$ cat config.mk
export PLATFORM = asap7
export DESIGN_NAME = addac_seq_ctrl
export DESIGN_NICKNAME = d
export VERILOG_FILES = /design/src/rtl/addac_seq_ctrl.sv
export SDC_FILE = /design/constraint.sdc
export NUM_CORES = 1
export LEC_CHECK = 0
export ABC_CLOCK_PERIOD_IN_PS = 600
export BUFFER_PORTS_ARGS = -buffer_cell BUFx2_ASAP7_75t_R
export CORE_MARGIN = 1
export CORE_UTILIZATION = 45
export CORNER = TC
export DETAILED_ROUTE_END_ITERATION = 10
export PLACE_DENSITY = 0.73
export SETUP_SLACK_MARGIN = 20.0
export SYNTH_ARGS = -nofsm -noshare
export SYNTH_HDL_FRONTEND = slang
export SYNTH_SLANG_ARGS = --single-unit
$ cat constraint.sdc
# times in ps, capacitances in fF
create_clock -name clk -period 600 [get_ports clk]
set_input_delay 30 -clock clk [delete_from_list [all_inputs] [get_ports clk]]
set_output_delay 30 -clock clk [all_outputs]
set_load 2 [all_outputs]
$ cat src/rtl/addac_seq_ctrl.sv
// ---------------------------------------------------------------------------
// addac_seq_ctrl
// Sequencer for the addac add/accumulate datapath. It accepts a "sum N
// operands" command, clears the accumulator, streams the operands into
// addac, tracks carry-out as a sticky overflow flag and returns the sum.
// It is the sole driver of addac's sel1/sel0/a; addac shares clk.
//
// Optional feature macro: ADDAC_SAT_EN
//   defined   : saturating result (all-ones) once any add carried out
//   undefined : modulo 2**DATA_W wrap-around result (default build)
//
// Reset: rst is asynchronous and active-low.
// ---------------------------------------------------------------------------
module addac_seq_ctrl #(
    parameter int DATA_W = 4,
    parameter int CNT_W  = 4
) (
    input  logic              clk,
    input  logic              rst,
    input  logic              cmd_valid,
    output logic              cmd_ready,
    input  logic [CNT_W-1:0]  cmd_len,
    input  logic              op_valid,
    output logic              op_ready,
    input  logic [DATA_W-1:0] op_data,
    output logic              addac_sel1,
    output logic              addac_sel0,
    output logic [DATA_W-1:0] addac_a,
    input  logic              addac_cout,
    input  logic [DATA_W-1:0] addac_s,
    output logic              res_valid,
    input  logic              res_ready,
    output logic [DATA_W-1:0] res_sum,
    output logic              res_ovf,
    output logic              busy
);

    // addac select encoding {sel1,sel0}
    localparam logic [1:0] SEL_HOLD = 2'b00;
    localparam logic [1:0] SEL_LOAD = 2'b01;
    localparam logic [1:0] SEL_ACC  = 2'b10;
    localparam logic [1:0] SEL_CLR  = 2'b11;

    typedef enum logic [2:0] {
        S_IDLE  = 3'd0,
        S_CLR   = 3'd1,
        S_ACC   = 3'd2,
        S_DRAIN = 3'd3,
        S_DONE  = 3'd4
    } state_t;

    state_t              state_q, state_d;
    logic [CNT_W-1:0]    rem_q, rem_d;
    logic                ovf_q, ovf_d;
    logic [1:0]          sel_q, sel_d;
    logic [DATA_W-1:0]   a_q, a_d;
    // iss_pipe tracks any non-hold addac op in flight, add_pipe only adds;
    // bit 0 = registered on the last edge, bit 1 = landed in addac on the last edge
    logic [1:0]          iss_pipe_q, iss_pipe_d;
    logic [1:0]          add_pipe_q, add_pipe_d;
    logic                issue_s, add_s;
    logic                res_valid_q, res_valid_d;
    logic [DATA_W-1:0]   res_sum_q, res_sum_d;
    logic                cmd_ready_q, cmd_ready_d;
    logic                op_ready_q, op_ready_d;
    logic                busy_q, busy_d;
`ifdef ADDAC_SAT_EN
    logic                load_done_q, load_done_d;
`endif

    // Next-state, addac command and result computation
    always_comb begin
        state_d     = state_q;
        rem_d       = rem_q;
        // carry is only meaningful in the cycle after an add has landed
        ovf_d       = ovf_q | (add_pipe_q[1] & addac_cout);
        sel_d       = SEL_HOLD;
        a_d         = a_q;
        issue_s     = 1'b0;
        add_s       = 1'b0;
        res_valid_d = res_valid_q;
        res_sum_d   = res_sum_q;
`ifdef ADDAC_SAT_EN
        load_done_d = load_done_q;
`endif

        case (state_q)
            S_IDLE: begin
                if (cmd_valid) begin
                    rem_d   = cmd_len;
                    ovf_d   = 1'b0;
                    state_d = S_CLR;
                end else begin
                    state_d = S_IDLE;
                end
            end

            S_CLR: begin
                sel_d   = SEL_CLR;
                issue_s = 1'b1;
                ovf_d   = 1'b0;
`ifdef ADDAC_SAT_EN
                load_done_d = 1'b0;
`endif
                if (rem_q != {CNT_W{1'b0}}) begin
                    state_d = S_ACC;
                end else begin
                    state_d = S_DRAIN;
                end
            end

            S_ACC: begin
                if (op_valid && op_ready_q) begin
                    rem_d = rem_q - CNT_W'(1);
                    a_d   = op_data;
`ifdef ADDAC_SAT_EN
                    // once saturated, operands are consumed but not added
                    if (ovf_q) begin
                        sel_d = SEL_HOLD;
                    end else begin
                        sel_d   = SEL_ACC;
                        issue_s = 1'b1;
                        add_s   = 1'b1;
                    end
`else
                    sel_d   = SEL_ACC;
                    issue_s = 1'b1;
                    add_s   = 1'b1;
`endif
                    if (rem_q == CNT_W'(1)) begin
                        state_d = S_DRAIN;
                    end else begin
                        state_d = S_ACC;
                    end
                end else begin
                    sel_d = SEL_HOLD;
                end
            end

            S_DRAIN: begin
                // nothing registered on the last edge: addac_s is final
                if (!iss_pipe_q[0]) begin
`ifdef ADDAC_SAT_EN
                    if (ovf_d && !load_done_q) begin
                        sel_d       = SEL_LOAD;
                        a_d         = {DATA_W{1'b1}};
                        issue_s     = 1'b1;
                        load_done_d = 1'b1;
                    end else begin
                        res_sum_d   = addac_s;
                        res_valid_d = 1'b1;
                        state_d     = S_DONE;
                    end
`else
                    res_sum_d   = addac_s;
                    res_valid_d = 1'b1;
                    state_d     = S_DONE;
`endif
                end else begin
                    state_d = S_DRAIN;
                end
            end

            S_DONE: begin
                if (res_ready) begin
                    res_valid_d = 1'b0;
                    state_d     = S_IDLE;
                end else begin
                    state_d = S_DONE;
                end
            end

            default: begin
                state_d = S_IDLE;
            end
        endcase

        iss_pipe_d  = {iss_pipe_q[0], issue_s};
        add_pipe_d  = {add_pipe_q[0], add_s};
        cmd_ready_d = (state_d == S_IDLE);
        op_ready_d  = (state_d == S_ACC);
        busy_d      = (state_d != S_IDLE);
    end

    // State and registered-output flops
    always_ff @(posedge clk or negedge rst) begin
        if (!rst) begin
            state_q     <= S_IDLE;
            rem_q       <= {CNT_W{1'b0}};
            ovf_q       <= 1'b0;
            sel_q       <= SEL_HOLD;
            a_q         <= {DATA_W{1'b0}};
            iss_pipe_q  <= 2'b00;
            add_pipe_q  <= 2'b00;
            res_valid_q <= 1'b0;
            res_sum_q   <= {DATA_W{1'b0}};
            cmd_ready_q <= 1'b1;
            op_ready_q  <= 1'b0;
            busy_q      <= 1'b0;
        end else begin
            state_q     <= state_d;
            rem_q       <= rem_d;
            ovf_q       <= ovf_d;
            sel_q       <= sel_d;
            a_q         <= a_d;
            iss_pipe_q  <= iss_pipe_d;
            add_pipe_q  <= add_pipe_d;
            res_valid_q <= res_valid_d;
            res_sum_q   <= res_sum_d;
            cmd_ready_q <= cmd_ready_d;
            op_ready_q  <= op_ready_d;
            busy_q      <= busy_d;
        end
    end

`ifdef ADDAC_SAT_EN
    // Tracks whether the saturation load has already been issued
    always_ff @(posedge clk or negedge rst) begin
        if (!rst) begin
            load_done_q <= 1'b0;
        end else begin
            load_done_q <= load_done_d;
        end
    end
`endif

    assign addac_sel1 = sel_q[1];
    assign addac_sel0 = sel_q[0];
    assign addac_a    = a_q;
    assign res_valid  = res_valid_q;
    assign res_sum    = res_sum_q;
    assign res_ovf    = ovf_q;
    assign cmd_ready  = cmd_ready_q;
    assign op_ready   = op_ready_q;
    assign busy       = busy_q;

endmodule

==> run metrics, run 1 <==
Total Die Area 69.7 um2; Final HPWL DP 256 um; number of hold violations in the final report 0; Buf/Inv on CP 1; leading cell types by total area after synthesis DFFASRHQNx1, INVx1, OA21x2; Tcrit/Tclk final 0.466; flip-flop and latch count after synthesis 24; maximum level of the CTS H-tree 1; Hold Worst Slack 1.68 ps; number of clock sinks seen by CTS 24; critical path launch point type flop; number of buffers inserted during clock tree synthesis 3; max incr delay on CP 104 ps; Antenna Cells 0; number of resized instances in the post-cts repair step 0; wire length of the first global-routing pass 555 um; standard cell core area 39.2 um2; critical path required time 650 ps; die width 8.35 um; Max Cap Viol 0; worst max-slew margin expressed relative to the limit 0.672; chip height 8.35 um; fraction of final layout cells sized beyond drive strength 1 0.424; distinct cell type count after synthesis 31; Syn Std Cell Area 18.1 um2; share of the synthesized area in the top cell type 0.502; Post-Route Skew 4.73 ps; dominant register cell in the synthesized netlist DFFASRHQNx1; type of the worst setup path flop to flop; series of cell instances along the critical path INVx2, AND5x2, NOR2x2, OA211x2; synth warn 1; antenna viol nets, final 0; number of nets in the finished design 203; routed len/inst 1.40 um; pwr dens 10300 nW/um2; placer congestion estimate 0.470; clock period minus worst slack 280 ps; largest net degree at the start of global routing 25; row count 23; Max Freq 3.58 GHz; library cell with the largest summed area after synthesis DFFASRHQNx1; Post-route DRC 0; GRT Total Usage 0.0634; total I/O pin count 33; buffer depth of the longest clock path 2; highest-delay cell along the critical path DFFASRHQNx1; PortBufs 32; total congestion overflow 0; starting density of the core 0.462; number of global-route vias before repair 1252; CP max FO 16; sort of element at the end of the critical path flop; Clock Pin Slew Worst Setup and Hold Paths 41 ps; instance count of the mapped netlist 121; Worst VDD drop 2.44 mV; most repeated cell in the gate-level netlist after synthesis DFFASRHQNx1; Power Total 236 uW; path class of the lowest-slack min-delay path primary input to async pin; Post-Synthesis Mean Instance Area 0.150 um2; list of most frequent post-synthesis cells DFFASRHQNx1, INVx1, NAND2x1, OA21x2, NOR2x1; status finished, final reports clean; area growth from synthesis to layout 26.3%; arrival time of the worst setup path 330 ps; slew of the pin with the lowest slew margin 105 ps; worst skew pair latency 49 ps; total leakage power 14.1 nW; setup repair after global routing missed its margin no; WL final 323 um; CTS tree built; Setup-failing EPs final 0; cell chosen for the clock root BUFx2; via/cell ratio 5.54; aggregate negative setup slack 0 ps; max-slew violation count 0; vias after detailed routing 1275; share of flip-flops with an asynchronous set or reset 1.00; crit-path leading delay family flip-flops; number of iterations in the first detailed-routing pass 2; register area share after synthesis 0.502; drt first-iter violations 20
==> logic make-up (layout without fill, tap and decap cells) <==
logic type / after synthesis / after routing / share of synthesized area
other cells: 1 / 24 / 0.00241
simple gates: 36 / 36 / 0.204
compound gates: 28 / 28 / 0.174
flops: 24 / 24 / 0.502
buf+inv: 32 / 72 / 0.117
==> layout by cell type, fill, tap and decap left out, types with 2 or more instances in the layout <==
cell         synthesis  layout
INVx1               22      22
OAI22x1              2       2
OR2x2                2       2
AO21x2               5       5
AND3x1               4       4
NAND2x1              8       8
OA211x2              2       2
OR4x2                2       2
OA22x2               2       2
AND4x1               4       4
INVx2                4       4
TIEHIx1              1      24
NAND2x2              2       2
BUFx2                0      45
DFFASRHQNx1         24      24
NOR2x1               6       6
OR3x1                2       2
AO21x1               5       5
OA21x2               8       8
==> cell type report <==
class                           count  area [um2]
Fill cell                         214        16.3
Sequential cell                    24        9.10
Multi-Input combinational cell     64        6.87
Timing Repair Buffer               42        3.06
Tap cell                           46        1.34
Inverter                           26        1.20
Tie cell                           24        1.05
Clock buffer                        3       0.219
Clock inverter                      1      0.0729
==> repair_timing <==
item                                   CTS  global route
hold buffers                             9             1
endpoints found under the hold margin   31             1
setup buffers                            0             0
==> metal layers <==
| layer | global-route usage | wire [um] |
|---|---|---|
| M7 | 0 | 0 |
| M6 | 0 | 0 |
| M5 | 0.0343 | 23 |
| M4 | 0.0169 | 26 |
| M3 | 0.126 | 159 |
| M2 | 0.134 | 113 |
==> power breakdown <==
| part | switching (mW) | internal, mW | total [mW] | leakage, nW |
|---|---|---|---|---|
| Sequential | 0.0235 | 0.0752 | 0.0987 | 4.12 |
| Clock | 0.0143 | 0.00592 | 0.0202 | 0.281 |
| Combinational | 0.0573 | 0.0601 | 0.117 | 9.65 |
==> path summary, 6_finish.rpt <==
kind | end | slack (ps) | cells past startpoint | startpoint
max | rem_q[3] | 320 | 4 | state_q[1]
min | res_sum[2] | 2 | 2 | rst
max reg2reg | rem_q[3] | 320 | 4 | state_q[1]
min reg2reg | add_pipe_q[1] | 44 | 1 | add_pipe_q[0]
max in group asynchronous | cmd_ready | 538 | 2 | rst
min in group clk | rem_q[2] | 8 | 4 | cmd_len[2]
==> sequential cells by signal (all words and copies together), names as in the netlist <==
signal / flops
res_sum: 4
busy: 1
state_q: 3
sel_q: 1
res_valid: 1
cmd_ready: 1
iss_pipe_q: 1
rem_q: 4
addac_a: 4
op_ready: 1
add_pipe_q: 2
res_ovf: 1
==> metrics by stage <==
step / util / std cells / area [um2] / setup WS (ps)
2_1_floorplan: - / 144 / 19.1 / 383
3_3_place_gp: 0.558 / 216 / 21.9 / 327
3_5_place_dp: 0.558 / 216 / 21.9 / 323
4_1_cts: 0.582 / 229 / 22.8 / 323
5_1_grt: 0.584 / 230 / 22.9 / 308
6_report: 0.584 / 230 / 22.9 / 320
No activity file was read; power rests on OpenSTA's default activity.
==> inputs of run 2 (changes only) <==
--- a/config.mk
+++ b/config.mk
@@ -5,13 +5,13 @@
 export SDC_FILE = /design/constraint.sdc
 export NUM_CORES = 1
 export LEC_CHECK = 0
-export ABC_CLOCK_PERIOD_IN_PS = 600
+export ABC_CLOCK_PERIOD_IN_PS = 242
 export BUFFER_PORTS_ARGS = -buffer_cell BUFx2_ASAP7_75t_R
 export CORE_MARGIN = 1
 export CORE_UTILIZATION = 45
 export CORNER = TC
 export DETAILED_ROUTE_END_ITERATION = 10
-export PLACE_DENSITY = 0.73
+export PLACE_DENSITY = 0.75
 export SETUP_SLACK_MARGIN = 20.0
 export SYNTH_ARGS = -nofsm -noshare
 export SYNTH_HDL_FRONTEND = slang
==> constraint.sdc (replaced) <==
# times in ps, capacitances in fF
create_clock -name clk -period 242 [get_ports clk]
set_input_delay 12.1 -clock clk [delete_from_list [all_inputs] [get_ports clk]]
set_output_delay 12.1 -clock clk [all_outputs]
set_load 2 [all_outputs]
==> run 2 against run 1 <==
  * Cell count is 11% higher
  * Clock power rose to 3.0 times the previous value
  * Cell area grew 10%
==> run metrics, run 2 (synthesized netlist as in run 1, its figures left out) <==
WL final 372 um (+15%); pwr dens 25600 nW/um2 (+150%); CP max FO 5 (-11); final std cell area, no fill 25.3 um2 (+10%); commonest cells after routing, fill and taps aside BUFx2, DFFASRHQNx1, TIEHIx1; Post-route DRC 0 (unchanged); wire length on M2 111 um (-1.8%); drt first-iter violations 40 (+100%); placed cell area 22.5 um2 (+2.8%); amount of wire on M4 after detailed routing 35 um (+35%); register share of total power 0.358 (-0.060); Post-Route Skew 5.38 ps (+0.648 ps); clock period minus worst slack 220 ps (-60.0 ps); path class of the lowest-slack min-delay path primary input to flop; largest net degree at the start of global routing 24 (-4.0%); type of the worst setup path flop to flop; number of nets in the finished design 228 (+12%); chip height 8.35 um (unchanged); starting density of the core 0.462 (unchanged); Tcrit/Tclk final 0.908 (+0.442); via/cell ratio 5.61 (+1.2%); aggregate negative setup slack 0 ps (unchanged); status finished, final reports clean; Worst VDD drop 7.53 mV (+210%); routed len/inst 1.46 um (+3.9%); fraction of final layout cells sized beyond drive strength 1 0.493 (+0.0689); die width 8.35 um (unchanged); sort of element at the end of the critical path flop; commonest non-fill, non-tap cell in the layout BUFx2; number of iterations in the first detailed-routing pass 3 (+1); Antenna Cells 0 (unchanged); antenna viol nets, final 0 (unchanged); worst skew pair latency 49 ps (about the same); worst max-slew margin expressed relative to the limit 0.692 (+0.0206); arrival time of the worst setup path 255 ps (-75 ps); Total Die Area 69.7 um2 (unchanged); row count 23 (unchanged); maximum level of the CTS H-tree 1 (unchanged); Clock Pin Slew Worst Setup and Hold Paths 37 ps (-4 ps); M4 usage in global routing 0.0181 (+0.00121); M2 usage in global routing 0.133 (-0.000891); total congestion overflow 0 (unchanged); Switching Fraction 0.385 (-0.0175); Final WS setup 22.3 ps (-298 ps); PortBufs 32 (unchanged); number of global-route vias before repair 1399 (+12%); Final HPWL DP 275 um (+7.5%); buffer depth of the longest clock path 2 (unchanged); placer congestion estimate 0.500 (+6.3%); M3 Wirelength 199 um (+25%); total I/O pin count 33 (unchanged); clock share of power 0.094 (+0.008); Setup-failing EPs final 0 (unchanged); busiest layer in global routing M3; slew of the pin with the lowest slew margin 98.5 ps (-6.58 ps); share of power burned in combinational logic 0.548 (+0.051); number of hold violations in the final report 0 (unchanged); wire length of the first global-routing pass 608 um (+9.5%); critical path required time 277 ps (-373 ps); Max Freq 4.55 GHz (+27%); max-slew violation count 0 (unchanged); number of clock sinks seen by CTS 24 (unchanged); setup slack of the worst register-to-register path 22 ps (-298 ps); Internal Pwr Total 398 uW (+180%); standard cell core area 39.2 um2 (unchanged); Placement Setup Slack 9.94 ps (-313 ps); Max Cap Viol 0 (unchanged); highest-delay cell along the critical path DFFASRHQNx1; fraction of M3 tracks used by global routing 0.155 (+0.0291); setup repair after global routing missed its margin yes; critical path launch point type flop; switching power total 249 uW (+160%); series of cell instances along the critical path BUFx3, OR4x2, NAND2x1, OA21x2; area growth from synthesis to layout 39.2%; cell chosen for the clock root BUFx2; total leakage power 17.2 nW (+22%); max incr delay on CP 76 ps (-29 ps); number of buffers inserted during clock tree synthesis 3 (unchanged); vias after detailed routing 1431 (+12%); CTS tree built; GRT Total Usage 0.0708 (+0.00741)
-- run 2: per-stage QoR --
| stage | instances | utilization | hold WS, ps | power [mW] |
|---|---|---|---|---|
| 3_3_place_gp | 223 | 0.573 | 31.0 | 0.551 |
| 4_1_cts | 254 | 0.638 | 2.17 | 0.637 |
| 2_1_floorplan | 144 | - | -14.6 | 0.493 |
| 6_report | 255 | 0.644 | 3.01 | 0.647 |
| 5_1_grt | 255 | 0.644 | 0.709 | 0.668 |
| 3_5_place_dp | 223 | 0.573 | 31.9 | 0.559 |
-- run 2: timing repair --
item | 4_1_cts | 5_1_grt
hold endpoints to repair | 36 | 0
pin swaps | 1 | 1
resized for setup | 2 | 3
gates cloned | 1 | 0
setup endpoints to repair | 15 | 11
setup buffers | 2 | 1
hold buffers | 24 | 0
-- run 2: cell type report --
cell class | instances | area [um2]
Fill cell | 208 | 14.0
Sequential cell | 24 | 9.10
Multi-Input combinational cell | 65 | 6.98
Timing Repair Buffer | 66 | 5.19
Tap cell | 46 | 1.34
Inverter | 26 | 1.20
Tie cell | 24 | 1.05
Clock buffer | 4 | 0.394
-- run 2: critical path, delay by kind of cell (launching register included) --
| family | cells | cell delay [ps] |
|---|---|---|
| buffers and inverters | 1 | 28 |
| AND/OR/NAND/NOR | 2 | 78 |
| flip-flops | 1 | 76 |
| AO/OA/AOI/OAI | 1 | 23 |
-- run 2: power groups by stage --
stage	registers, mW	logic, mW	clock network, mW
after floorplan	0.233	0.260	0
after global placement	0.238	0.313	0
after detailed placement	0.240	0.319	0
after CTS	0.231	0.345	0.0617
after global routing	0.235	0.370	0.0641
final	0.232	0.355	0.0606
-- run 2: path summary, 6_finish.rpt --
kind,end,depth (start not counted),startpoint
max,res_sum[1],4,state_q[1]
min,rem_q[1],3,cmd_len[1]
max reg2reg,res_sum[1],4,state_q[1]
min reg2reg,add_pipe_q[1],1,add_pipe_q[0]
max in group asynchronous,busy,5,rst
min in group asynchronous,cmd_ready,5,rst
-- run 2: per-layer routing --
| metal | up-vias | part of all wire |
|---|---|---|
| M6 | 0 | 0 |
| M7 | - | 0 |
| M2 | 775 | 0.30 |
| M3 | 79 | 0.53 |
| M4 | 27 | 0.094 |
| M5 | 0 | 0.070 |
| M1 | 550 | - |
==> inputs of run 3 (changes only) <==
--- a/config.mk
+++ b/config.mk
@@ -11,6 +11,7 @@
 export CORE_UTILIZATION = 45
 export CORNER = TC
 export DETAILED_ROUTE_END_ITERATION = 10
+export MAX_ROUTING_LAYER = M5
 export PLACE_DENSITY = 0.75
 export SETUP_SLACK_MARGIN = 20.0
 export SYNTH_ARGS = -nofsm -noshare
==> run 3 against run 2 <==
  * Worst setup slack better by 0.49 ps
  * Clock power rose by 1%
  * Count of clock-buffer cells in the layout is the same
  * Routed wire length is 0.81% higher
  * Register-to-register slack about the same
  * Critical path type unchanged
  * Largest power group unchanged
==> run metrics, run 3 (synthesized netlist as in run 1, its figures left out) <==
placer congestion estimate 0.554 (+11%); type of the worst setup path flop to flop; total leakage power 17.1 nW (-0.54%); aggregate negative setup slack 0 ps (unchanged); Worst VDD drop 7.02 mV (-6.8%); number of iterations in the first detailed-routing pass 2 (-1); fraction of final layout cells sized beyond drive strength 1 0.495 (+0.00242); clock period minus worst slack 219 ps (-0.492 ps); WL final 375 um (+0.81%); largest net degree at the start of global routing 24 (unchanged); GRT Total Usage 0.0918 (+0.0211); setup repair after global routing missed its margin yes; Max Freq 4.56 GHz (+0.22%); CP max FO 6 (+1); critical path launch point type flop; arrival time of the worst setup path 267 ps (+13 ps); Hold Worst Slack 4.16 ps (+1.15 ps); PortBufs 32 (unchanged); starting density of the core 0.462 (unchanged); wire length of the first global-routing pass 623 um (+2.5%); total congestion overflow 0 (unchanged); cell chosen for the clock root BUFx2; pwr dens 25400 nW/um2 (-0.71%); Power Total 642 uW (-0.77%); Final WS setup 22.8 ps (+0.492 ps); via/cell ratio 5.63 (+0.24%); drt first-iter violations 39 (-2.5%); area growth from synthesis to layout 39.1% (about the same); Placement Setup Slack 10.2 ps (+0.210 ps); buffer depth of the longest clock path 2 (unchanged); worst max-slew margin expressed relative to the limit 0.691 (-0.00131); CTS tree built; number of hold violations in the final report 0 (unchanged); Post-Route Skew 6.09 ps (+0.710 ps); number of nets in the finished design 229 (+0.44%); commonest cells after routing, fill and taps aside BUFx2, DFFASRHQNx1, TIEHIx1; sort of element at the end of the critical path flop; Tcrit/Tclk final 0.906 (-0.00203); path class of the lowest-slack min-delay path primary input to flop; die width 8.35 um (unchanged); Antenna Cells 0 (unchanged); routed len/inst 1.46 um (+0.41%); chip height 8.35 um (unchanged); status finished, final reports clean; standard cell core area 39.2 um2 (unchanged); critical path required time 290 ps (+13 ps); number of buffers inserted during clock tree synthesis 3 (unchanged); antenna viol nets, final 0 (unchanged); highest routed layer M5; row count 23 (unchanged); Post-route DRC 0 (unchanged); number of clock sinks seen by CTS 24 (unchanged); wire length on M2 121 um (+9.0%); M3 Wirelength 191 um (-4.0%); Max Cap Viol 0 (unchanged); Total Die Area 69.7 um2 (unchanged); Setup-failing EPs final 0 (unchanged); worst skew pair latency 49 ps (about the same); Filler Cells Inserted 213 (+2.4%); Final HPWL DP 270 um (-1.9%); total I/O pin count 33 (unchanged); number of global-route vias before repair 1462 (+4.5%); commonest non-fill, non-tap cell in the layout BUFx2; max-slew violation count 0 (unchanged); Clock Pin Slew Worst Setup and Hold Paths 37 ps (about the same); vias after detailed routing 1440 (+0.63%); slew of the pin with the lowest slew margin 98.9 ps (+0.420 ps); Finished Core Util 0.643 (about the same); maximum level of the CTS H-tree 1 (unchanged); amount of wire on M4 after detailed routing 32 um (-8.6%)
run 3: changes by cell type in the layout (fill, tap and decap cells not counted):
cell	previous run	this run
BUFx6f	4	2
BUFx2	59	60
BUFx3	6	7
BUFx4f	0	1
run 3: through the flow:
stage	cells	cell area, um2
floorplan	144	19.1
global placement	223	22.5
detailed placement	223	22.5
CTS	254	25.0
global route	256	25.2
finish	256	25.2
run 3: power by group:
part | switching, mW | internal [mW] | total [mW]
logic | 0.169 | 0.180 | 0.350
clock network | 0.0346 | 0.0267 | 0.0613
registers | 0.0444 | 0.187 | 0.231
total | 0.248 | 0.394 | 0.642
run 3: critical path: stages (launching register included):
cell and delay [ps]:
DFFASRHQNx1 76, BUFx3 28, BUFx4f 21, OR5x1 44, OA21x2 19, OA211x2 30
run 3: timing repair:
action                                  CTS  global route
pin swaps                                 1             2
endpoints found under the hold margin    36             1
resized for setup                         2             2
hold buffers                             24             1
setup buffers                             2             1
gates cloned                              1             0
endpoints found under the setup margin   17            10
run 3: area by class of cell:
cell class                      instances  area, um2  area share
Multi-Input combinational cell         65       6.98       0.277
Sequential cell                        24       9.10       0.360
Timing Repair Buffer                   67       5.18       0.205
Tap cell                               46       1.34      0.0531
Inverter                               26       1.20      0.0474
Clock buffer                            4      0.394      0.0156
Tie cell                               24       1.05      0.0416
run 3: path summary, 6_finish.rpt:
kind | start | cells after the start | endpoint | slack (ps)
worst max-delay path | state_q[1] | 5 | rem_q[3] | 23
worst min-delay path | res_ready | 4 | state_q[2] | 4
worst max register to register | state_q[1] | 5 | rem_q[3] | 23
worst min register to register | add_pipe_q[0] | 1 | add_pipe_q[1] | 45
max in group asynchronous | rst | 5 | state_q[0] | 178
min in group asynchronous | rst | 5 | cmd_ready | 11
run 3: metal layers:
layer	GRT usage	vias up
M1	-	552
M2	0.142	778
M3	0.147	83
M4	0.0175	27
M5	0.0381	0
M6	-	0
M7	-	-
